**config.mk**
```make
export PLATFORM = ihp-sg13g2
export DESIGN_NAME = adc0808_scan_sequencer
export DESIGN_NICKNAME = d
export VERILOG_FILES = /design/src/rtl/adc0808_scan_sequencer.sv
export SDC_FILE = /design/constraint.sdc
export NUM_CORES = 1
export LEC_CHECK = 0
export ABC_AREA = 1
export BUFFER_PORTS_ARGS = -buffer_cell sg13g2_buf_2
export CORE_AREA = 18 18 142 133
export CTS_BUF_LIST = sg13g2_buf_16
export DETAILED_ROUTE_END_ITERATION = 8
export DIE_AREA = 0 0 160 151
export PLACE_DENSITY = 0.82
export SKIP_LAST_GASP = 1
export SLEW_MARGIN = 20
export SYNTH_ARGS = -nofsm -noshare
export SYNTH_HDL_FRONTEND = slang
export SYNTH_SLANG_ARGS = --single-unit
```
**constraint.sdc**
```tcl
create_clock -name clk_i -period 2 [get_ports clk_i]
set_input_delay 0.4 -clock clk_i [delete_from_list [all_inputs] [get_ports clk_i]]
set_output_delay 0.4 -clock clk_i [all_outputs]
set_load 0.005 [all_outputs]
```
**src/rtl/adc0808_scan_sequencer.sv**
```systemverilog
// adc0808_scan_sequencer: ADC0808 timing generator, round-robin channel scanner and per-channel averager
module adc0808_scan_sequencer #(
    parameter int DATA_W   = 8,
    parameter int NUM_CH   = 8,
    parameter int CH_W     = 3,
    parameter int ADC_HALF = 1000,
    parameter int T_PULSE  = 10,
    parameter int AVG_LOG2 = 2,
    parameter int TIMEOUT  = 1 << 20
) (
    input  logic              clk_i,
    input  logic              reset_n_i,
    input  logic              enable_i,
    input  logic [NUM_CH-1:0] ch_mask_i,
    input  logic              clear_err_i,
    input  logic              adc_eoc_i,
    input  logic [DATA_W-1:0] adc_data_i,
    output logic              adc_clk_o,
    output logic [CH_W-1:0]   adc_addr_o,
    output logic              adc_ale_o,
    output logic              adc_start_o,
    output logic              adc_oe_o,
    output logic              sample_valid_o,
    output logic [CH_W-1:0]   sample_ch_o,
    output logic [DATA_W-1:0] sample_data_o,
    output logic              busy_o,
    output logic              timeout_err_o
);
    localparam int DW = $clog2(ADC_HALF + 1);
    localparam int PW = $clog2(T_PULSE + 1);
    localparam int TW = $clog2(TIMEOUT + 1);
    localparam int AW = DATA_W + AVG_LOG2;
    localparam logic [AVG_LOG2:0] N_LAST = (AVG_LOG2 + 1)'((1 << AVG_LOG2) - 1);

    typedef enum logic [2:0] {IDLE, SETUP, STROBE, WAIT_LO, WAIT_HI, READ, ACC, NEXT} state_t;

    state_t              state_q;
    logic [DW-1:0]       div_q;
    logic [PW-1:0]       pcnt_q;
    logic [TW-1:0]       tcnt_q;
    logic [AVG_LOG2:0]   n_q;
    logic [AW-1:0]       acc_q;
    logic [AW-1:0]       sum_d;
    logic [DATA_W-1:0]   data_q;
    logic [CH_W-1:0]     ch_q;
    logic [CH_W-1:0]     sch_q;
    logic [DATA_W-1:0]   sdata_q;
    logic                eoc_m_q, eoc_s_q;
    logic                aclk_q, ale_q, start_q, oe_q, valid_q, err_q;
    logic                tout_d;
    logic                pend_d;
    logic                tlast_d;

    // off=0 selects the lowest set bit at or above c, off=1 strictly above c; both wrap
    function automatic logic [CH_W-1:0] pick(input logic [NUM_CH-1:0] m, input logic [CH_W-1:0] c,
                                             input int off);
        int idx;
        logic [CH_W-1:0] j;
        pick = c;
        for (int k = NUM_CH - 1; k >= 0; k--) begin
            idx = (int'(c) + off + k) % NUM_CH;
            j = CH_W'(idx);
            if (m[j]) pick = j;
        end
    endfunction

    assign sum_d   = acc_q + AW'(data_q);
    assign tlast_d = tcnt_q == TW'(TIMEOUT - 1);
    assign tout_d  = tlast_d && ((state_q == WAIT_LO && eoc_s_q) || (state_q == WAIT_HI && !eoc_s_q));
    assign pend_d  = state_q == NEXT || tout_d;

    always_ff @(posedge clk_i or negedge reset_n_i) begin
        if (!reset_n_i) begin
            state_q <= IDLE;
            div_q   <= '0;
            pcnt_q  <= '0;
            tcnt_q  <= '0;
            n_q     <= '0;
            acc_q   <= '0;
            data_q  <= '0;
            ch_q    <= '0;
            sch_q   <= '0;
            sdata_q <= '0;
            eoc_m_q <= 1'b0;
            eoc_s_q <= 1'b0;
            aclk_q  <= 1'b0;
            ale_q   <= 1'b0;
            start_q <= 1'b0;
            oe_q    <= 1'b0;
            valid_q <= 1'b0;
            err_q   <= 1'b0;
        end else begin
            eoc_m_q <= adc_eoc_i;
            eoc_s_q <= eoc_m_q;
            div_q   <= (div_q == DW'(ADC_HALF - 1)) ? '0 : div_q + 1'b1;
            if (div_q == DW'(ADC_HALF - 1)) aclk_q <= ~aclk_q;
            valid_q <= 1'b0;
            if (clear_err_i) err_q <= 1'b0;
            // a timeout abandons the visit exactly like NEXT, only without the result pulse
            if (pend_d) begin
                if (tout_d) err_q <= 1'b1;
                acc_q   <= '0;
                n_q     <= '0;
                pcnt_q  <= '0;
                ch_q    <= pick(ch_mask_i, ch_q, 1);
                state_q <= (enable_i && |ch_mask_i) ? SETUP : IDLE;
            end else begin
                case (state_q)
                    IDLE: if (enable_i && |ch_mask_i) begin
                        ch_q    <= pick(ch_mask_i, ch_q, 0);
                        pcnt_q  <= '0;
                        state_q <= SETUP;
                    end
                    SETUP: if (pcnt_q == PW'(T_PULSE - 1)) begin
                        pcnt_q  <= '0;
                        ale_q   <= 1'b1;
                        start_q <= 1'b1;
                        state_q <= STROBE;
                    end else pcnt_q <= pcnt_q + 1'b1;
                    STROBE: if (pcnt_q == PW'(T_PULSE - 1)) begin
                        pcnt_q  <= '0;
                        tcnt_q  <= '0;
                        ale_q   <= 1'b0;
                        start_q <= 1'b0;
                        state_q <= WAIT_LO;
                    end else pcnt_q <= pcnt_q + 1'b1;
                    WAIT_LO: if (!eoc_s_q) begin
                        tcnt_q  <= '0;
                        state_q <= WAIT_HI;
                    end else tcnt_q <= tcnt_q + 1'b1;
                    WAIT_HI: if (eoc_s_q) begin
                        pcnt_q  <= '0;
                        oe_q    <= 1'b1;
                        state_q <= READ;
                    end else tcnt_q <= tcnt_q + 1'b1;
                    READ: if (pcnt_q == PW'(T_PULSE - 1)) begin
                        data_q  <= adc_data_i;
                        oe_q    <= 1'b0;
                        state_q <= ACC;
                    end else pcnt_q <= pcnt_q + 1'b1;
                    ACC: begin
                        acc_q <= sum_d;
                        n_q   <= n_q + 1'b1;
                        pcnt_q <= '0;
                        if (n_q == N_LAST) begin
                            sdata_q <= DATA_W'(sum_d >> AVG_LOG2);
                            sch_q   <= ch_q;
                            valid_q <= 1'b1;
                            state_q <= NEXT;
                        end else if (enable_i) state_q <= SETUP;
                        else begin
                            acc_q   <= '0;
                            n_q     <= '0;
                            state_q <= IDLE;
                        end
                    end
                    default: state_q <= IDLE;
                endcase
            end
        end
    end

    assign adc_clk_o      = aclk_q;
    assign adc_addr_o     = ch_q;
    assign adc_ale_o      = ale_q;
    assign adc_start_o    = start_q;
    assign adc_oe_o       = oe_q;
    assign sample_valid_o = valid_q;
    assign sample_ch_o    = sch_q;
    assign sample_data_o  = sdata_q;
    assign busy_o         = state_q != IDLE;
    assign timeout_err_o  = err_q;
endmodule

```
# Word level (Yosys, flattened, before mapping)
# Cells that the tools add are included.
[op_classes]
add_sub_neg = 19
magnitude_cmp = 15
n_eq_ne = 25
mux = 90
bitwise = 2
reduce_logical = 27
[op_table]
columns = ["cell", "count"]
rows = [
  ["$mux 3", 31],
  ["$mux 21", 3],
  ["$pmux 21 s3", 1],
  ["$lt 3x4->1 const B", 15],
  ["$mux 10", 5],
  ["$bmux 1 s3", 15],
  ["$mux 1", 26],
  ["$add 3x3->3 const B", 8],
  ["$add 21x1->21 const B", 1],
  ["$eq 21x20->1 const B", 1],
  ["$ne 3x3->1 const B", 7],
  ["$pmux 3 s7", 1],
  ["$mux 4", 5],
  ["$pmux 4 s5", 1],
  ["$reduce_and 4->1", 4],
  ["$add 3x2->3 const B", 4],
  ["$eq 3x3->1 const B", 4],
  ["$ne 2x2->1 const B", 6],
  ["$add 10x1->10 const B", 1],
  ["$add 10x8->10", 1],
  ["$eq 10x10->1 const B", 1],
  ["$reduce_bool 2->1", 5],
  ["$add 3x1->3 const B", 3],
  ["$eq 3x2->1 const B", 3],
  ["other kinds (18)", 26],
]
[totals]
register_bits = 80
in_bits = 21
output_inout_bits = 21
elab_cells = 195

# Depth between registers and ports, before layout
# Gate-level depths: netlist of the first run.
[logic_depth]
depth_word = 14
mapped_depth = 19
mapped_depth_nobuf = 18

# Worst setup path before layout of the first run
# No wires, ideal clock.
[synth_path]
path_kind = "register to register"
startpoint = "reg tcnt_q[9]"
endpoint = "reg tcnt_q[15]"
setup_ps = 129
t_arrival_ps = 1403
required_ps = 1871
setup_slack_ps = 468
path_stages_with_launch = 14
n_path_buf = 3
period_less_slack_ps = 1532
path_cell_list = "dfrbpq_1 inv_1 nor4_2 nand3_1 nor3_2 nand4_1 nand2_2 nor2b_2 buf_8 inv_8 buf_8 nor2_2 buf_8 nor3_1"
[synth_between]
elab_chain_cells = 5
word_cells_on_any_way = 9
classes_between = "add/sub (1); eq/ne (1); mux (3); bitwise (1); reduce/logical (3)"
[synth_rtl]
columns = ["item", "line", "text"]
rows = [
  ["from (decl)", "40", "logic [TW-1:0] tcnt_q;"],
  ["from (signal assigned)", "130", "end else tcnt_q <= tcnt_q + 1'b1;"],
  ["from (signal assigned)", "135", "end else tcnt_q <= tcnt_q + 1'b1;"],
  ["branches (longest 5 deep; another with $add 21x1->21)", "--", ""],
]
# Several ways; the timed one is not identified. The select of a mux whose other input is x is not followed.
# A chain may end at the register's enable or synchronous reset.

# Worst setup path after layout of the first run
[layout_path]
startpoint = "reg tcnt_q[10]"
endpoint = "reg tcnt_q[6]"
[layout_between]
elab_chain_cells = 5
[layout_rtl]
columns = ["item", "line", "text"]
rows = [
  ["$eq 21x20->1", "68", "assign tlast_d = tcnt_q == TW'(TIMEOUT - 1);"],
  ["$logic_and 1x1->1", "69", "assign tout_d = tlast_d && ((state_q == WAIT_LO && eoc_s_q) || (state_q == WAIT_HI && !eoc_s_q));"],
  ["$logic_or 1x1->1", "70", "assign pend_d = state_q == NEXT || tout_d;"],
  ["$not 1->1 (no source line)", "--", ""],
  ["$reduce_and 4->1 (no source line)", "--", ""],
]
# Every way passes these cells.

==> metrics.csv, run 1 <==
metric,value,unit
outcome,"finished, violations left",
failing checks,max-fanout violations,
chip height,151,microns
Hold WS,0.191,ns
Worst setup SP type,register,
"flops & latches, synth",80,
proportion of layout cells with a drive suffix above 1,13.5,%
H-Tree Level Count,4,
Max-cap violations,0,
DRT Pass-1 Iters,4,
die area,24200,sq um
layout net count,658,
YS warnings,1,
Filler cells,657,
WS Path Type,register to register,
hpwl dp,10.5,mm
leakage power,354,nW
pin count of the biggest net entering global routing,17,
Worst EP arrival,1.87,ns
Routed WL per cell,22.4,microns
Post-Syn Area per Cell,14.6,sq um
Yosys top cell area share,48.0,%
GP Congestion,0.464,
core area,14000,sq um
initial drt markers,287,
max-fanout violation count,1,
CP required,2.08,ns
fin crit period,1.79,ns
Worst-Margin Slew,0.532,ns
top post-synthesis cells by area,"dfrbpq_1, nand2_1, nor2_1, o21ai_1, inv_1",
HP Class,register to register,
"Seq/Total Area, Yosys",48.0,%
worst skew pair latency,0.21,ns
Area growth syn-to-layout,15.0,%
fmax,560,MHz
vias in the first global route,3910,
number of core rows,30,
Worst VDD drop,17.6,mV
first-pass GRT wire length,23.2,mm
Root Driver,buf_16,
routed wire length,14.2,mm
# setup viols final,0,
syn nets,579,
TritonCTS Buffers,17,
pwr dens,683,nW/um^2
multi-input logic area,3700,sq um
tap cell count,0,
# clock sinks,80,
count of final hold-check violations,0,
worst reg-to-reg path cell count,14,
CTS tree,done,
CP endpoint kind,register,
largest area contributor in the netlist,dfrbpq_1,
post-route ant nets,0,
ANT cells,0,
R2R Setup Slk,0.21,ns
Worst R2R End,tcnt_q[6]$_DFFE_PN0P_,
DRC viols,0,
Post-Syn Area,8170,sq um
Final Cycle Share,89.3,%
Via density,6.18,
Tot GR Track Use,8.29,%
synth unique cells,32,
Mapped Cells,558,
Die X,160,microns
setup TNS,0,ns
Ports,42,
Initial Util,58.4,%
CTS Buffer Depth,2,
Reg area,3920,sq um
RSZ-0062 raised after global routing,no,
grt ovf,0,
initial antenna violation count,0,
max_slew headroom,78.8,%
vias after detailed routing,3926,
Pins Over Slew Limit,0,
port bufs,41,
Worst R2R Start,tcnt_q[10]$_DFFE_PN0P_,
Final Skew,0.00574,ns
clock-pin slew on the worst setup and hold paths,0.02,ns
CP startpoint,tcnt_q[10]$_DFFE_PN0P_,
crit-path max FO,8,
critical path endpoint,tcnt_q[6]$_DFFE_PN0P_,
[logic make-up after synthesis]
| logic type | synth area share [%] |
|---|---|
| xor+xnor | 4.62 |
| mux | 3.11 |
| buf+inv | 6.77 |
| compound gates | 8.75 |
| flops | 48.0 |
| simple gates | 28.8 |
[state kept, by name, indices dropped and copies added (netlist names)]
| register | cells |
|---|---|
| sample_ch_o | 3 |
| adc_start_o | 1 |
| sample_data_o | 8 |
| sample_valid_o | 1 |
| adc_oe_o | 1 |
| n_q | 3 |
| data_q | 8 |
| timeout_err_o | 1 |
| tcnt_q | 21 |
| state_q | 3 |
| div_q | 10 |
| adc_clk_o | 1 |
| eoc_s_q | 1 |
| acc_q | 10 |
| adc_addr_o | 3 |
| pcnt_q | 4 |
| eoc_m_q | 1 |
[layout by cell type (no fill, tap or decap), drive strengths merged]
cell type,count
a21o,1
a21oi,28
a221oi,2
a22oi,1
and2,4
and3,5
buf,91
dfrbpq,80
inv,66
mux2,14
nand2,113
nand2b,13
nand3,21
nand4,7
nor2,81
nor2b,12
nor3,23
nor4,2
o21ai,45
xnor2,11
xor2,15
[metrics by stage]
| stage | cells | worst slack (ns) | area [sq um] | util, % | total power, W |
|---|---|---|---|---|---|
| after floorplan | 558 | 0.468 | 8170 | - | 0.00425 |
| after global placement | 613 | 0.237 | 8570 | 61.2 | 0.00457 |
| after detailed placement | 613 | 0.164 | 8570 | 61.2 | 0.00464 |
| after CTS | 630 | 0.0673 | 9340 | 66.7 | 0.00639 |
| after global routing | 635 | 0.0256 | 9390 | 67.1 | 0.00677 |
| final | 635 | 0.214 | 9390 | 67.1 | 0.00642 |
[worst max-delay path, cell delays in order (launching register included)]
cell and delay, ns:
dfrbpq_1 0.19, nand2_1 0.10, nor4_2 0.12, nand3_1 0.11, buf_4 0.10, nor3_2 0.12, nand4_1 0.19, nand2_2 0.07
nor2b_2 0.11, inv_8 0.05, buf_1 0.14, nor2b_1 0.10, and2_1 0.11, nor2_1 0.11, nor3_2 0.05
[per-layer routing]
layer	vias up	global-route usage [%]	routed length, microns
Metal5	-	0	5
Metal2	1796	22.3	7800
Metal4	2	0.393	616
Metal1	2009	-	-
Metal3	119	12.1	5790
[layout make-up]
type | count | area share [%]
Sequential cell | 80 | 41.8
Multi-Input combinational cell | 398 | 39.4
Clock buffer | 17 | 8.21
Timing Repair Buffer | 74 | 6.61
Inverter | 66 | 4.00
[synth_stat cells (all sizes together)]
master and instances:
a21oi 28, and3 5, a22oi 1, nand3 21
a221oi 2, dfrbpq 80, inv 66, nor2b 12
nor4 2, and2 4, mux2 14, buf 14
xnor2 11, nor2 81, xor2 15, nand2b 13
o21ai 45, a21o 1, nand2 113, nand4 7
nor3 23
[where the power goes]
group | total [W] | internal, W | switching, W
clock network | 0.00172 | 0.00122 | 0.000495
registers | 0.00271 | 0.00254 | 0.000168
logic | 0.00199 | 0.000755 | 0.00123
total | 0.00642 | 0.00452 | 0.00190
[worst min path at each step]
stage | startpoint | endpoint | slack [ns] | cells past startpoint
after floorplan | eoc_m_q$_DFF_PN0_ | eoc_s_q$_DFF_PN0_ | 0.18 | 0
after global placement | eoc_m_q$_DFF_PN0_ | eoc_s_q$_DFF_PN0_ | 0.19 | 0
after detailed placement | eoc_m_q$_DFF_PN0_ | eoc_s_q$_DFF_PN0_ | 0.19 | 0
after CTS | eoc_m_q$_DFF_PN0_ | eoc_s_q$_DFF_PN0_ | 0.19 | 0
after global routing | eoc_m_q$_DFF_PN0_ | eoc_s_q$_DFF_PN0_ | 0.21 | 0
final | eoc_m_q$_DFF_PN0_ | eoc_s_q$_DFF_PN0_ | 0.19 | 0
[timing repair]
| item | 4_1_cts | 5_1_grt |
|---|---|---|
| resized for setup | 0 | 4 |
| endpoints found under the setup margin | 0 | 11 |
| hold buffers | 0 | 0 |
| setup buffers | 0 | 5 |
Power figures use the tool's default switching activity.
==> run 2: changes to the inputs <==
--- a/config.mk
+++ b/config.mk
@@ -11,7 +11,7 @@
 export CTS_BUF_LIST = sg13g2_buf_16
 export DETAILED_ROUTE_END_ITERATION = 8
 export DIE_AREA = 0 0 160 151
-export PLACE_DENSITY = 0.82
+export PLACE_DENSITY_LB_ADDON = 0.1
 export SKIP_LAST_GASP = 1
 export SLEW_MARGIN = 20
 export SYNTH_ARGS = -nofsm -noshare
==> run 2 against run 1 <==
Effect of this change: the flow still finishes with violations (max-fanout violations); count of clock-buffer cells in the layout unchanged; routed wire length down 8.5%; die area unchanged; critical path depth down 1; sequential cell count unchanged; clock skew about the same; non-clock buffer count down 6; register-to-register slack about the same; design area down 0.60%; setup slack better by 0.012 ns; core utilization down 0.40 points; sequential power about the same; critical endpoint is now tcnt_q[12]$_DFFE_PN0P_; largest cell class unchanged; largest power group unchanged.
==> metrics.csv, run 2 (synthesis gave the netlist of run 1 again) <==
metric,value,unit
outcome,"finished, violations left",
failing checks,max-fanout violations,
worst skew pair latency,0.21,ns
DRC viols,0,
crit-path max FO,8,
Die X,160,microns
Routed WL per cell,20.7,microns
worst path cell trace,inv_1 > nor2_1 > inv_1 > nor3_2 > inv_1 > nand2_1 > nand4_1 > nand2_2 > nor2b_2 > nand2_2 > nor2_1 > nand2_1 > a221oi_1,
Worst R2R End,tcnt_q[12]$_DFFE_PN0P_,
GP Congestion,0.472,
"Largest delay share family, worst path",simple AND/OR/NAND/NOR gates,
WHS Path Cells,0,
"most common cell after layout, fill and taps aside",nand2_1,
Initial Util,58.4,%
Worst VDD drop,21.3,mV
# setup viols final,0,
max-fanout violation count,1,
CTS tree,done,
worst reg-to-reg path cell count,13,
vias in the first global route,3823,
overall power,0.00641,W
CP required,2.06,ns
"commonest cells after routing, fill and taps aside","nand2_1, dfrbpq_1, nor2_1, inv_1, o21ai_1",
placed insts,611,
grt ovf,0,
fin crit period,1.77,ns
# clock sinks,80,
RSZ-0062 raised after global routing,no,
CTS Buffer Depth,2,
post-route insts no fill,629,
H-Tree Level Count,4,
die area,24200,sq um
count of final hold-check violations,0,
CP peak stage delay,0.27,ns
pwr dens,686,nW/um^2
Ports,42,
Root Driver,buf_16,
Via density,5.78,
Worst setup SP type,register,
max reg flops,21,
Tot GR Track Use,7.79,%
WS Path Type,register to register,
port bufs,41,
Hold EP,eoc_s_q$_DFF_PN0_,
Pins Over Slew Limit,0,
Final Cycle Share,88.7,%
proportion of layout cells with a drive suffix above 1,13.2,%
HP Class,register to register,
HP Start,eoc_m_q$_DFF_PN0_,
initial drt markers,173,
leakage power,345,nW
routed wire length,13.0,mm
Worst EP arrival,1.84,ns
first-pass GRT wire length,22.0,mm
Crit-path slowest cell,nor2b_2,
initial antenna violation count,0,
clock-pin slew on the worst setup and hold paths,0.02,ns
most flop-heavy register,tcnt_q,
"most used cell, CP",inv_1,
setup TNS,0,ns
Area growth syn-to-layout,14.3,%
top flop regs,"tcnt_q (21), acc_q (10), div_q (10)",
vias after detailed routing,3633,
pre-CTS setup slack,0.205,ns
layout net count,652,
Worst-Margin Slew,0.514,ns
buffer and inverter count on the worst path,3,
Worst R2R Start,state_q[2]$_DFFE_PN0P_,
setup ws final,0.226,ns
CP endpoint kind,register,
post-route ant nets,0,
Max-cap violations,0,
ANT cells,0,
number of core rows,30,
Final Skew,0.00583,ns
TritonCTS Buffers,17,
DRT Pass-1 Iters,4,
max_slew headroom,79.5,%
pin count of the biggest net entering global routing,17,
core area,14000,sq um
tap cell count,0,
hpwl dp,10.0,mm
fmax,564,MHz
R2R Setup Slk,0.23,ns
chip height,151,microns
-- run 2: cell types whose count changed in the layout (fill, tap and decap cells not counted), sizes merged --
cell / previous run / this run
buf: 91 / 85
-- run 2: worst register-to-register path, stage by stage, from the launching register on --
cell,delay (ns)
dfrbpq_1,0.23
inv_1,0.09
nor2_1,0.07
inv_1,0.06
nor3_2,0.04
inv_1,0.07
nand2_1,0.06
nand4_1,0.07
nand2_2,0.14
nor2b_2,0.27
nand2_2,0.10
nor2_1,0.17
nand2_1,0.11
a221oi_1,0.15
-- run 2: report_power, final --
group / switching (W) / total [W] / internal, W
Sequential: 0.000160 / 0.00270 / 0.00254
Clock: 0.000497 / 0.00172 / 0.00122
Combinational: 0.00122 / 0.00198 / 0.000761
-- run 2: worst max path at each step --
stage | from | end | cells after the start
2_1_floorplan | tcnt_q[9]$_DFFE_PN0P_ | tcnt_q[15]$_DFFE_PN0P_ | 13
3_3_place_gp | ch_mask_i[0] | pcnt_q[0]$_DFFE_PN0P_ | 18
3_5_place_dp | ch_mask_i[2] | pcnt_q[0]$_DFFE_PN0P_ | 17
4_1_cts | adc_addr_o[0]$_DFFE_PN0P_ | pcnt_q[0]$_DFFE_PN0P_ | 16
5_1_grt | tcnt_q[2]$_DFFE_PN0P_ | state_q[2]$_DFFE_PN0P_ | 11
6_report | state_q[2]$_DFFE_PN0P_ | tcnt_q[12]$_DFFE_PN0P_ | 13
-- run 2: repair_timing --
action,4_1_cts,5_1_grt
endpoints found under the setup margin,0,2
hold buffers,0,0
setup buffers,0,1
gates resized for setup,0,2
-- run 2: metrics by stage --
step                      hold WS [ns]  util (%)  instance area [sq um]
after floorplan                  0.184         -                   8170
after global placement           0.189      61.1                   8550
after detailed placement         0.190      61.1                   8550
after CTS                        0.209      66.6                   9320
after global routing             0.215      66.7                   9340
final                            0.196      66.7                   9340
-- run 2: final cells by class --
cell class	count	area, sq um
clock buffers	17	771
flip-flops and latches	80	3920
fillers	703	4650
multi-input cells	398	3700
repair buffers	68	570
inverters	66	376
-- run 2: layer usage --
layer / wire, microns / track usage, % / up-vias
Metal2: 7200 / 20.3 / 1601
Metal5: 0 / 0 / -
Metal4: 211 / 0 / 0
Metal3: 5600 / 12.1 / 35
Metal1: - / - / 1997
==> run 3: changes to the inputs <==
==> constraint.sdc (replaced) <==
create_clock -name clk_i -period 1.8 [get_ports clk_i]
set_input_delay 0.36 -clock clk_i [delete_from_list [all_inputs] [get_ports clk_i]]
set_output_delay 0.36 -clock clk_i [all_outputs]
set_load 0.005 [all_outputs]
==> run 3 against run 2 <==
Effect of this change: cell count grew 4.9%; non-clock buffer count grew 31; the run still ends with max-fanout violations unresolved; design area up 3.7%; die area did not move; sequential share of layout area decreased by 1.5 points; count of clock-buffer cells in the layout did not move; critical path depth fell by 1; power rose by 16%.
==> metrics.csv, run 3 (synthesis gave the netlist of run 1 again) <==
metric,value,unit
Initial Util,58.4,%
outcome,"finished, violations left",
TritonCTS Buffers,17,
RSZ-0062 raised after global routing,yes,
max_slew headroom,81.0,%
HP Class,register to register,
Ports,42,
Combinational Power Share,34.0,%
CP peak stage delay,0.20,ns
Worst VDD drop,15.9,mV
top flop regs,"tcnt_q (21), acc_q (10), div_q (10)",
Die X,160,microns
pin count of the biggest net entering global routing,17,
initial drt markers,251,
Via density,5.79,
max-fanout violation count,1,
Pins Over Slew Limit,0,
Worst R2R Start,tcnt_q[4]$_DFFE_PN0P_,
Area growth syn-to-layout,18.5,%
Worst setup SP type,register,
most flop-heavy register,tcnt_q,
proportion of layout cells with a drive suffix above 1,16.8,%
CP endpoint kind,register,
"commonest cells after routing, fill and taps aside","nand2_1, dfrbpq_1, nor2_1, inv_1, buf_2",
grt ovf,0,
Clk pwr share,25.8,%
failing checks,max-fanout violations,
Root Driver,buf_16,
WS Path Type,register to register,
H-Tree Level Count,4,
Worst EP arrival,1.78,ns
GP Congestion,0.471,
Tot GR Track Use,7.93,%
multi-input logic area,3750,sq um
Flop pwr share,40.3,%
setup ws final,0.102,ns
design internal power,0.00525,W
Worst-Margin Slew,0.477,ns
CP required,1.88,ns
tap cell count,0,
Routed WL per cell,20.7,microns
worst path cell trace,nand3_1 > nor3_2 > nand3_1 > nor3_2 > nand4_1 > nand2_2 > buf_2 > inv_2 > nand2_1 > nand4_1 > buf_2 > o21ai_1,
Crit-path slowest cell,dfrbpq_1,
# clock sinks,80,
DRT Pass-1 Iters,4,
initial antenna violation count,0,
fin crit period,1.70,ns
core area,14000,sq um
vias in the first global route,3824,
ANT cells,0,
Final Instance Area,9680,sq um
sw frac,29.6,%
worst reg-to-reg path cell count,12,
vias after detailed routing,3823,
Reg area,3920,sq um
HP Start,eoc_m_q$_DFF_PN0_,
hpwl dp,10.3,mm
worst skew pair latency,0.21,ns
die area,24200,sq um
layout net count,683,
post-route ant nets,0,
routed wire length,13.6,mm
Final Cycle Share,94.3,%
"most common cell after layout, fill and taps aside",nand2_1,
R2R Setup Slk,0.10,ns
count of final hold-check violations,0,
# setup viols final,0,
pwr dens,770,nW/um^2
crit-path max FO,4,
pre-CTS setup slack,0.0574,ns
hold-fix buffers at CTS,0,
Psw,0.00221,W
fmax,589,MHz
Filler cells,673,
max reg flops,21,
DRC viols,0,
Post-DP Area,8650,sq um
Final Skew,0.00470,ns
CTS tree,done,
port bufs,41,
CTS Buffer Depth,2,
number of core rows,30,
leakage power,331,nW
Hold EP,eoc_s_q$_DFF_PN0_,
Max-cap violations,0,
clock-pin slew on the worst setup and hold paths,0.02,ns
WHS Path Cells,0,
Worst R2R End,state_q[2]$_DFFE_PN0P_,
chip height,151,microns
first-pass GRT wire length,22.4,mm
run 3: cell types whose count changed in the layout (fill, tap and decap cells not counted), moves of 3 or more:
cell     before  now
nand2_2       2    7
buf_1        26   47
nor2_1       78   70
nand2_1     111  106
buf_8         0    3
buf_2        42   49
nor2_2        3   11
run 3: per-stage QoR:
stage	hold WS [ns]	TNS [ns]	total power [W]	util [%]	instances
after floorplan	0.184	0	0.00473	-	558
after global placement	0.189	0	0.00519	61.8	619
after detailed placement	0.186	0	0.00525	61.8	619
after CTS	0.191	0	0.00719	67.3	636
after global routing	0.203	-0.146	0.00791	69.2	660
final	0.193	0	0.00745	69.2	660
run 3: worst max-delay path, delay by kind of cell (launching register included):
| family | cells | cell delay (ns) |
|---|---|---|
| flip-flops | 1 | 0.20 |
| buffers and inverters | 3 | 0.28 |
| AO/OA/AOI/OAI | 1 | 0.09 |
| AND/OR/NAND/NOR | 8 | 0.99 |
run 3: worst max path at each step:
stage	from	endpoint	cells after the start
after global placement	adc_addr_o[0]$_DFFE_PN0P_	adc_addr_o[0]$_DFFE_PN0P_	19
after floorplan	tcnt_q[9]$_DFFE_PN0P_	tcnt_q[15]$_DFFE_PN0P_	13
after global routing	tcnt_q[2]$_DFFE_PN0P_	state_q[0]$_DFFE_PN0P_	12
after CTS	state_q[1]$_DFFE_PN0P_	tcnt_q[12]$_DFFE_PN0P_	12
final	tcnt_q[4]$_DFFE_PN0P_	state_q[2]$_DFFE_PN0P_	12
after detailed placement	adc_addr_o[0]$_DFFE_PN0P_	pcnt_q[1]$_DFFE_PN0P_	19
run 3: routing by layer:
layer	vias to the layer above	routed length, microns	GRT usage, %
Metal1	2063	-	-
Metal2	1697	7640	20.7
Metal3	63	5720	12.2
Metal4	0	271	0
Metal5	-	0	0
run 3: final cells by class:
type / instances / area share (%)
Clock buffer: 17 / 7.96
Multi-Input combinational cell: 398 / 38.8
Timing Repair Buffer: 99 / 8.84
Sequential cell: 80 / 40.5
Inverter: 66 / 3.92
run 3: repair_timing:
action | 4_1_cts | 5_1_grt
gates resized for setup | 0 | 23
setup buffers | 0 | 24
setup endpoints to repair | 0 | 18
run 3: power groups by stage:
stage | clock, W | sequential (W) | combinational (W)
finish | 0.00192 | 0.00300 | 0.00253
global route | 0.00202 | 0.00303 | 0.00286
CTS | 0.00195 | 0.00299 | 0.00225
detailed placement | 0 | 0.00301 | 0.00224
global placement | 0 | 0.00300 | 0.00219
floorplan | 0 | 0.00295 | 0.00178
